File: src/rtl/ddr_csr_bank_dbuf.sv
// Generic DDR CSR bank: shadow/active config words, sticky W1C status,
// registered read response and frequency-switch commit handshake.
module ddr_csr_bank_dbuf #(
  parameter int AWIDTH  = 32,
  parameter int DWIDTH  = 32,
  parameter int NUM_CFG = 4,
  parameter int NUM_STA = 2,
  parameter logic [AWIDTH-1:0] BASE_ADDR = '0,
  parameter logic [NUM_CFG*DWIDTH-1:0] CFG_POR = '0,
  parameter logic [NUM_CFG*DWIDTH-1:0] CFG_MSK = '1,
  parameter logic [NUM_STA*DWIDTH-1:0] STA_STICKY = '0
) (
  input  logic                      i_hclk,
  input  logic                      i_hreset,
  input  logic                      i_write,
  input  logic                      i_read,
  input  logic [AWIDTH-1:0]         i_addr,
  input  logic [DWIDTH-1:0]         i_wdata,
  input  logic [DWIDTH/8-1:0]       i_wstrb,
  output logic                      o_ready,
  output logic                      o_rvalid,
  output logic [DWIDTH-1:0]         o_rdata,
  output logic                      o_error,
  output logic [NUM_CFG*DWIDTH-1:0] o_cfg,
  input  logic [NUM_STA*DWIDTH-1:0] i_sta,
  input  logic                      i_update,
  output logic                      o_update_ack,
  output logic                      o_pending
);

  localparam int SW   = DWIDTH / 8;
  localparam int IW   = AWIDTH - 2;
  localparam int CTRL = NUM_CFG + NUM_STA;
  localparam int NREG = CTRL + 1;
  localparam logic [NUM_CFG*DWIDTH-1:0] CFG_RST = CFG_POR & CFG_MSK;

  logic [NUM_CFG*DWIDTH-1:0] shd_q, shd_d, act_q, act_d;
  logic [NUM_STA*DWIDTH-1:0] sta_q, sta_d;
  logic                      auto_q, auto_d;
  logic                      pend_q, pend_d;
  logic                      rvalid_q, err_q, ack_q;
  logic [DWIDTH-1:0]         rdata_q, rdata_d;

  logic [DWIDTH-1:0] bm, w, clr;
  logic [IW-1:0]     idx;
  logic              req, bad, wr_ok, rd_ok, ctl_wr, commit;

  assign o_ready      = ~ack_q;
  assign o_rvalid     = rvalid_q;
  assign o_rdata      = rdata_q;
  assign o_error      = err_q;
  assign o_cfg        = act_q;
  assign o_update_ack = ack_q;
  assign o_pending    = pend_q;

  // BASE_ADDR is word aligned, so only the word index needs rebasing
  assign idx = i_addr[AWIDTH-1:2] - BASE_ADDR[AWIDTH-1:2];

  always_comb begin
    bm = '0;
    for (int b = 0; b < SW; b++) bm[b*8 +: 8] = {8{i_wstrb[b]}};
  end

  assign req   = o_ready & (i_read | i_write);
  assign bad   = (i_read & i_write) | (i_addr[1:0] != 2'b00)
               | (idx >= IW'(NREG)) | (i_write & (i_wstrb == '0));
  assign wr_ok = req & i_write & ~bad;
  assign rd_ok = req & i_read & ~bad;

  assign ctl_wr = wr_ok & (idx == IW'(CTRL)) & i_wstrb[0];
  // Auto 0->1 with a pending shadow counts as a commit request
  assign commit = pend_q & (i_update |
                  (ctl_wr & (i_wdata[2] | (i_wdata[0] & ~auto_q))));

  always_comb begin
    rdata_d = '0;
    if (rd_ok) begin
      for (int k = 0; k < NUM_CFG; k++)
        if (idx == IW'(k)) rdata_d = shd_q[k*DWIDTH +: DWIDTH];
      for (int j = 0; j < NUM_STA; j++)
        if (idx == IW'(NUM_CFG + j)) rdata_d = sta_q[j*DWIDTH +: DWIDTH];
      if (idx == IW'(CTRL)) rdata_d = DWIDTH'({pend_q, auto_q});
    end
  end

  always_comb begin
    shd_d  = shd_q;
    act_d  = commit ? shd_q : act_q;
    pend_d = commit ? 1'b0 : pend_q;
    auto_d = ctl_wr ? i_wdata[0] : auto_q;
    w      = '0;
    for (int k = 0; k < NUM_CFG; k++) begin
      if (wr_ok && idx == IW'(k)) begin
        w = ((shd_q[k*DWIDTH +: DWIDTH] & ~bm) | (i_wdata & bm))
          & CFG_MSK[k*DWIDTH +: DWIDTH];
        shd_d[k*DWIDTH +: DWIDTH] = w;
        if (auto_q) act_d[k*DWIDTH +: DWIDTH] = w;
        else        pend_d = 1'b1;
      end
    end
  end

  // Set wins over clear because i_sta is ORed in after the clear
  always_comb begin
    sta_d = '0;
    clr   = '0;
    for (int j = 0; j < NUM_STA; j++) begin
      clr = '0;
      if (wr_ok && idx == IW'(NUM_CFG + j))
        clr = i_wdata & bm & STA_STICKY[j*DWIDTH +: DWIDTH];
      sta_d[j*DWIDTH +: DWIDTH] =
        (sta_q[j*DWIDTH +: DWIDTH] & STA_STICKY[j*DWIDTH +: DWIDTH] & ~clr)
        | i_sta[j*DWIDTH +: DWIDTH];
    end
  end

  always_ff @(posedge i_hclk) begin
    if (i_hreset) begin
      shd_q    <= CFG_RST;
      act_q    <= CFG_RST;
      sta_q    <= '0;
      auto_q   <= 1'b1;
      pend_q   <= 1'b0;
      rvalid_q <= 1'b0;
      err_q    <= 1'b0;
      rdata_q  <= '0;
      ack_q    <= 1'b0;
    end else begin
      shd_q    <= shd_d;
      act_q    <= act_d;
      sta_q    <= sta_d;
      auto_q   <= auto_d;
      pend_q   <= pend_d;
      rvalid_q <= req;
      err_q    <= req & bad;
      rdata_q  <= rdata_d;
      ack_q    <= commit;
    end
  end

endmodule

File: config.mk
export PLATFORM = ihp-sg13g2
export DESIGN_NAME = ddr_csr_bank_dbuf
export DESIGN_NICKNAME = d
export VERILOG_FILES = /design/src/rtl/ddr_csr_bank_dbuf.sv
export SDC_FILE = /design/constraint.sdc
export NUM_CORES = 1
export LEC_CHECK = 0
export ABC_AREA = 1
export BUFFER_PORTS_ARGS = -buffer_cell sg13g2_buf_4
export CAP_MARGIN = 20
export CORE_ASPECT_RATIO = 0.8
export CORE_MARGIN = 20
export CORE_UTILIZATION = 48
export CTS_CLUSTER_DIAMETER = 150
export DETAILED_ROUTE_END_ITERATION = 8
export PLACE_DENSITY = 0.7
export SLEW_MARGIN = 40
export SYNTH_ARGS = -nofsm -noshare
export SYNTH_HDL_FRONTEND = slang
export SYNTH_SLANG_ARGS = --single-unit
export TNS_END_PERCENT = 50
File: constraint.sdc
create_clock -name i_hclk -period 1.71 [get_ports i_hclk]
set_input_delay 0.171 -clock i_hclk [delete_from_list [all_inputs] [get_ports i_hclk]]
set_output_delay 0.171 -clock i_hclk [all_outputs]
set_load 0.01 [all_outputs]
==> flow_metrics.py, run 1 <==
metrics = {
    "floorplan": {
        "rows": 62,
        "tap_cells": 0,
        "die_area_um2": 94600,
        "core_area_um2": 70000,
        "die_x_um": 339,
        "initial_core_util": 0.490,
        "die_y_um": 279,
        "num_io_pins": 302,
    },
    "critical_path": {
        "path_class": "primary input to flip-flop",
        "critPathArrivalTime_ns": 1.83,
        "r2r_slack_ns": 0.07,
        "start_kind": "primary input",
        "reg2reg_to": "o_cfg[50]$_SDFF_PP0_",
        "cp_slowest_cell": "buf_1",
        "endpoint_kind": "flip-flop",
        "critical-path-max-stage-delay_ns": 0.18,
        "crit_fanout": 8,
        "path_cells": "buf_4, nor2_1, nand2_2, nor2_1, nand2_1, nor2_2, nand3_1, buf_1, nor3_1, buf_4, buf_16, buf_2, nor2_1, nand3_1, nand2_1, nor2_2, nor2b_1",
        "required_ns": 1.87,
        "critPathMostFrequentCell": "nor2_1",
        "rr_startpoint": "o_update_ack$_SDFF_PP0_",
        "r2r_cells": 12,
    },
    "power_and_ir_drop": {
        "ir_worst_vdd_v": 0.0110,
        "power_density_nw_per_um2": 424,
        "power.leakage_uw": 1.82,
        "p_total_uw": 19700,
    },
    "worst_hold_path": {
        "worstHoldPathCells": 2,
        "whs_endpoint": "sta_q[57]$_SDFF_PP0_",
        "hold_start": "i_sta[57]",
        "hold_path_class": "primary input to flip-flop",
    },
    "global_routing": {
        "grt_pass1_vias": 18282,
        "overflow": 0,
        "antenna_found_initial": 0,
        "grt_pass1_wl_um": 144000,
        "grt_max_degree": 9,
        "track_usage": 0.136,
    },
    "synth": {
        "ys.flop_type": "dfrbpq_1",
        "ys_top_cells_by_area": "dfrbpq_1 (51%), o21ai_1 (7.2%), a21oi_1 (5.9%)",
        "synth_top_area_share": 0.510,
        "yosys.area.top_type": "dfrbpq_1",
        "ys_ff_latch": 357,
        "netlist_area_um2": 34300,
        "synthDistinctLibCells": 29,
        "ys_seq_area_frac": 0.510,
        "synth.avg_cell_area_um2": 15.4,
        "syn_inst": 2232,
        "yosysWarnings": 1,
    },
    "place": {
        "place_congestion": 0.611,
        "hpwl_um": 83200,
        "port_buffers": 301,
        "dpl_cell_area_um2": 43500,
    },
    "timing": {
        "finalSetupViolCount": 0,
        "finalClockSkew_ns": 0.0120,
        "holdWs_ns": 0.0482,
        "period_needed_ns": 1.67,
        "drv_fanout": 0,
        "worstMarginPinSlew_ns": 0.355,
        "slew_violations": 0,
        "fin_crit_sh": 0.977,
        "max_freq_ghz": 0.599,
        "final.setup.tns_ns": 0,
        "slew-limit-headroom": 0.858,
        "grt_setup_unrepaired": "false",
        "hold_violations": 0,
    },
    "final_layout": {
        "final_layout_size_suffix_gt1_frac": 0.234,
        "diodes": 0,
        "nFillCells": 3457,
        "nets": 3308,
        "stdcell_area_um2": 46500,
        "final_cell_mix": "dfrbpq_1 (357), tiehi (357), buf_4 (341)",
        "syn_to_final_growth_pct": 35.4,
    },
    "route": {
        "metal2_length_um": 46400,
        "metal4_length_um": 4880,
        "wl_per_cell_um": 31.6,
        "via_per_inst": 5.76,
        "ant_nets": 0,
        "vias": 18264,
        "wl_um": 100000,
        "drt_iter0_drc": 1313,
        "route.detailed.drc": 0,
        "wl_metal3_um": 48700,
        "dr.pass1.iters": 5,
    },
    "clock_tree": {
        "cts_root_buf": "buf_16",
        "cts_tree": "built",
        "cts_buffers": 54,
        "clkLatencyLatePin_ns": 0.28,
        "htreeDepth": 3,
        "cts_sinks": 357,
        "path_clk_slew_ns": 0.02,
        "clk_path_buf_depth": 3,
    },
    "outcome": {
        "status": "complete, no violations",
    },
    "job": {
        "drv_cap": 0,
    },
}
[per-layer routing]
metal,GRT usage,vias up,share of wire
Metal5,0.00104,-,0.0035
Metal4,0.00487,32,0.049
Metal3,0.237,705,0.49
Metal2,0.307,8418,0.46
Metal1,-,9109,-
[where the power goes]
part,internal [uW],switching (uW),total (uW)
Combinational,339,487,827
Sequential,11400,25.1,11400
Clock,4890,2570,7460
Total,16600,3080,19700
[cell type report]
type | instances | area (um2) | area share
clock buffers | 58 | 2610 | 0.0561
inverters | 147 | 809 | 0.0174
multi-input cells | 1554 | 13900 | 0.298
flip-flops and latches | 357 | 17500 | 0.376
tie cells | 357 | 2590 | 0.0558
repair buffers | 700 | 9110 | 0.196
[kinds of logic (layout without fill, tap and decap cells)]
family / count (synthesis) / count (layout) / synth area share
simple gates: 963 / 963 / 0.242
buf+inv: 320 / 905 / 0.0867
flops: 357 / 357 / 0.510
other cells: 1 / 357 / 0.000212
compound gates: 591 / 591 / 0.162
[worst max path at each step]
stage                          start                    end  slack (ns)
final                      i_addr[6]   o_cfg[50]$_SDFF_PP0_        0.04
after global routing      i_addr[10]   o_cfg[62]$_SDFF_PP0_       0.001
after CTS                 i_addr[10]   o_cfg[68]$_SDFF_PP0_        0.07
after detailed placement  i_addr[10]   o_cfg[78]$_SDFF_PP0_       -0.33
after global placement    i_addr[10]  o_cfg[126]$_SDFF_PP0_       -0.17
after floorplan           i_addr[10]  o_cfg[104]$_SDFF_PP0_        0.17
[cell usage after synthesis (16+ instances only)]
library cell	instances
buf_1	100
nor2_1	254
inv_1	144
buf_16	16
dfrbpq_1	357
nor2b_1	156
a22oi_1	94
o21ai_1	272
buf_2	41
nand3_1	55
nand2_2	113
and2_1	32
nor2_2	78
a21oi_1	222
nand2_1	224
nand2b_1	19
[worst max-delay path, delay by kind of cell]
family                 cells  cell delay [ns]
buffers and inverters      5             0.63
AND/OR/NAND/NOR           12             1.02
[state kept, by name, summed over array words and instances (netlist names)]
register,count
o_error,1
sta_q,64
o_update_ack,1
o_cfg,128
shd_q,128
o_rvalid,1
auto_q,1
o_rdata,32
o_pending,1
[repair_timing]
action	in CTS	in global routing
hold buffers	13	6
setup buffers	1	0
pin swaps	1	1
endpoints found under the hold margin	13	6
gates resized for setup	1	10
endpoints found under the setup margin	15	61
[per-stage QoR]
step | util | cells | worst slack, ns
after detailed placement | 0.622 | 3095 | -0.331
after floorplan | - | 2588 | 0.167
after CTS | 0.662 | 3167 | 0.0719
after global routing | 0.664 | 3173 | 0.000971
final | 0.664 | 3173 | 0.0394
after global placement | 0.622 | 3094 | -0.169
No activity file was read; power rests on OpenSTA's default activity.
==> run 2: changes to the inputs <==
--- a/config.mk
+++ b/config.mk
@@ -10,10 +10,11 @@
 export CAP_MARGIN = 20
 export CORE_ASPECT_RATIO = 0.8
 export CORE_MARGIN = 20
-export CORE_UTILIZATION = 48
+export CORE_UTILIZATION = 40
+export CTS_BUF_LIST = sg13g2_buf_2
 export CTS_CLUSTER_DIAMETER = 150
 export DETAILED_ROUTE_END_ITERATION = 8
-export PLACE_DENSITY = 0.7
+export PLACE_DENSITY = 0.6
 export SLEW_MARGIN = 40
 export SYNTH_ARGS = -nofsm -noshare
 export SYNTH_HDL_FRONTEND = slang
==> run 2 against run 1 <==
Effect of this change:
- clock-buffer cell count down 1
- critical path type unchanged
- combinational power is 15% higher
- highest routed layer unchanged
- via count hardly changed
- sequential power hardly changed
==> flow_metrics.py, run 2 (synthesized netlist as in run 1, its figures left out) <==
metrics = {
    "route": {
        "drt_iter0_drc": 1262,
        "vias": 18257,
        "wl_per_cell_um": 32.0,
        "dr.pass1.iters": 5,
        "ant_nets": 0,
        "route.detailed.drc": 0,
        "wl_um": 104000,
        "via_per_inst": 5.62,
    },
    "floorplan": {
        "core_area_um2": 84000,
        "tap_cells": 0,
        "die_y_um": 302,
        "initial_core_util": 0.408,
        "die_area_um2": 111000,
        "die_x_um": 367,
        "rows": 68,
        "num_io_pins": 302,
    },
    "final_layout": {
        "final_layout_size_suffix_gt1_frac": 0.228,
        "final_cell_mix": "dfrbpq_1 (357), tiehi (357), buf_4 (336)",
        "fin_util": 0.544,
        "nets": 3386,
        "diodes": 0,
        "syn_to_final_growth_pct": 33.1,
    },
    "place": {
        "port_buffers": 301,
        "place_congestion": 0.586,
        "hpwl_um": 86100,
    },
    "worst_hold_path": {
        "hold_path_class": "primary input to flip-flop",
    },
    "timing": {
        "finalClockSkew_ns": 0.0642,
        "finalSetupViolCount": 0,
        "slew_violations": 0,
        "hold_violations": 0,
        "fin_crit_sh": 0.953,
        "grt_setup_unrepaired": "false",
        "max_freq_ghz": 0.614,
        "slew-limit-headroom": 0.843,
        "period_needed_ns": 1.63,
        "worstMarginPinSlew_ns": 0.393,
        "drv_fanout": 0,
    },
    "clock_tree": {
        "cts_tree": "built",
        "clk_path_buf_depth": 3,
        "cts_root_buf": "buf_2",
        "path_clk_slew_ns": 0.10,
        "cts_buffers": 54,
        "clkLatencyLatePin_ns": 0.56,
        "cts_resized": 0,
        "cts_sinks": 357,
        "htreeDepth": 3,
    },
    "global_routing": {
        "antenna_found_initial": 2,
        "grt_max_degree": 9,
        "overflow": 0,
        "grt_pass1_vias": 18813,
        "grt_pass1_wl_um": 149000,
        "track_usage": 0.120,
    },
    "power_and_ir_drop": {
        "power.leakage_uw": 2.68,
        "power_density_nw_per_um2": 323,
        "ir_worst_vdd_v": 0.0175,
        "p_total_uw": 14700,
    },
    "critical_path": {
        "critical-path-max-stage-delay_ns": 0.37,
        "crit_fanout": 6,
        "critPathArrivalTime_ns": 2.04,
        "required_ns": 2.12,
        "start_kind": "primary input",
        "path_cells": "dlygate4sd3_1, buf_4, nand2_1, nand2_1, nor2b_1, nand2_1, nor2_1, nand3_1, buf_2, nor3_1, buf_4, buf_2, buf_2, nor2_1, a21oi_1, nand2_2, nand2_1, nor2_1",
        "critPathMostFrequentCell": "nand2_1",
        "critPathTopFamily": "buffers and inverters",
        "cp_slowest_cell": "dlygate4sd3_1",
        "path_class": "primary input to flip-flop",
        "endpoint_kind": "flip-flop",
        "crit_buf_inv": 6,
    },
    "outcome": {
        "status": "complete, no violations",
    },
    "job": {
        "drv_cap": 0,
    },
}
==> run 2: cell types whose count changed in the layout (fill, tap and decap cells not counted), sizes merged <==
cell         previous run  this run
buf                   739       754
inv                   147       148
dlygate4sd3            19        81
==> run 2: worst paths after layout <==
check / to / cells after the start / start / slack, ns
max: o_cfg[57]$_SDFF_PP0_ / 18 / i_read / 0.08
min: shd_q[127]$_SDFFE_PP0P_ / 5 / i_wdata[31] / 0.08
min reg2reg: o_cfg[15]$_SDFF_PP0_ / 2 / o_cfg[15]$_SDFF_PP0_ / 0.33
max reg2reg: o_cfg[57]$_SDFF_PP0_ / 12 / o_update_ack$_SDFF_PP0_ / 0.14
==> run 2: layer usage <==
metal | track usage | wire length, um | up-vias
Metal1 | - | - | 9234
Metal2 | 0.279 | 50400 | 8464
Metal3 | 0.206 | 49000 | 542
Metal4 | 0.00302 | 4400 | 17
Metal5 | 0.000578 | 368 | -
==> run 2: worst register-to-register path, stage by stage (launching register included) <==
cell      delay (ns)
dfrbpq_1        0.25
nor2_1          0.08
nand3_1         0.11
buf_2           0.12
nor3_1          0.12
buf_4           0.18
buf_2           0.13
buf_2           0.10
nor2_1          0.04
a21oi_1         0.15
nand2_2         0.08
nand2_1         0.04
nor2_1          0.03
==> run 2: through the flow <==
step	hold slack [ns]	cell area, um2	TNS, ns	worst slack, ns	std cells
floorplan	0.261	36900	0	0.167	2588
global placement	0.304	43800	-22.86	-0.304	3111
detailed placement	0.306	43800	-23.06	-0.313	3111
CTS	0.00271	45600	0	0.107	3248
global route	0.00185	45700	0	0.00491	3251
finish	0.0757	45700	0	0.0804	3251
==> run 2: where the power goes <==
part,total [uW],internal [uW],switching [uW]
logic,947,429,518
clock network,2600,672,1920
registers,11200,11200,23.4
==> run 2: area by class of cell <==
| type | instances | area (um2) |
|---|---|---|
| clock buffer | 57 | 517 |
| multi-input combinational | 1554 | 13800 |
| clock inverter | 1 | 10.9 |
| fill | 4769 | 38300 |
| inverter | 147 | 809 |
| tie | 357 | 2590 |
| sequential | 357 | 17500 |
| timing repair buffer | 778 | 10400 |
==> run 2: timing repair <==
item | in CTS | in global routing
setup endpoints to repair | 0 | 4
hold endpoints to repair | 83 | 5
hold buffers | 79 | 2
setup buffers | 0 | 1
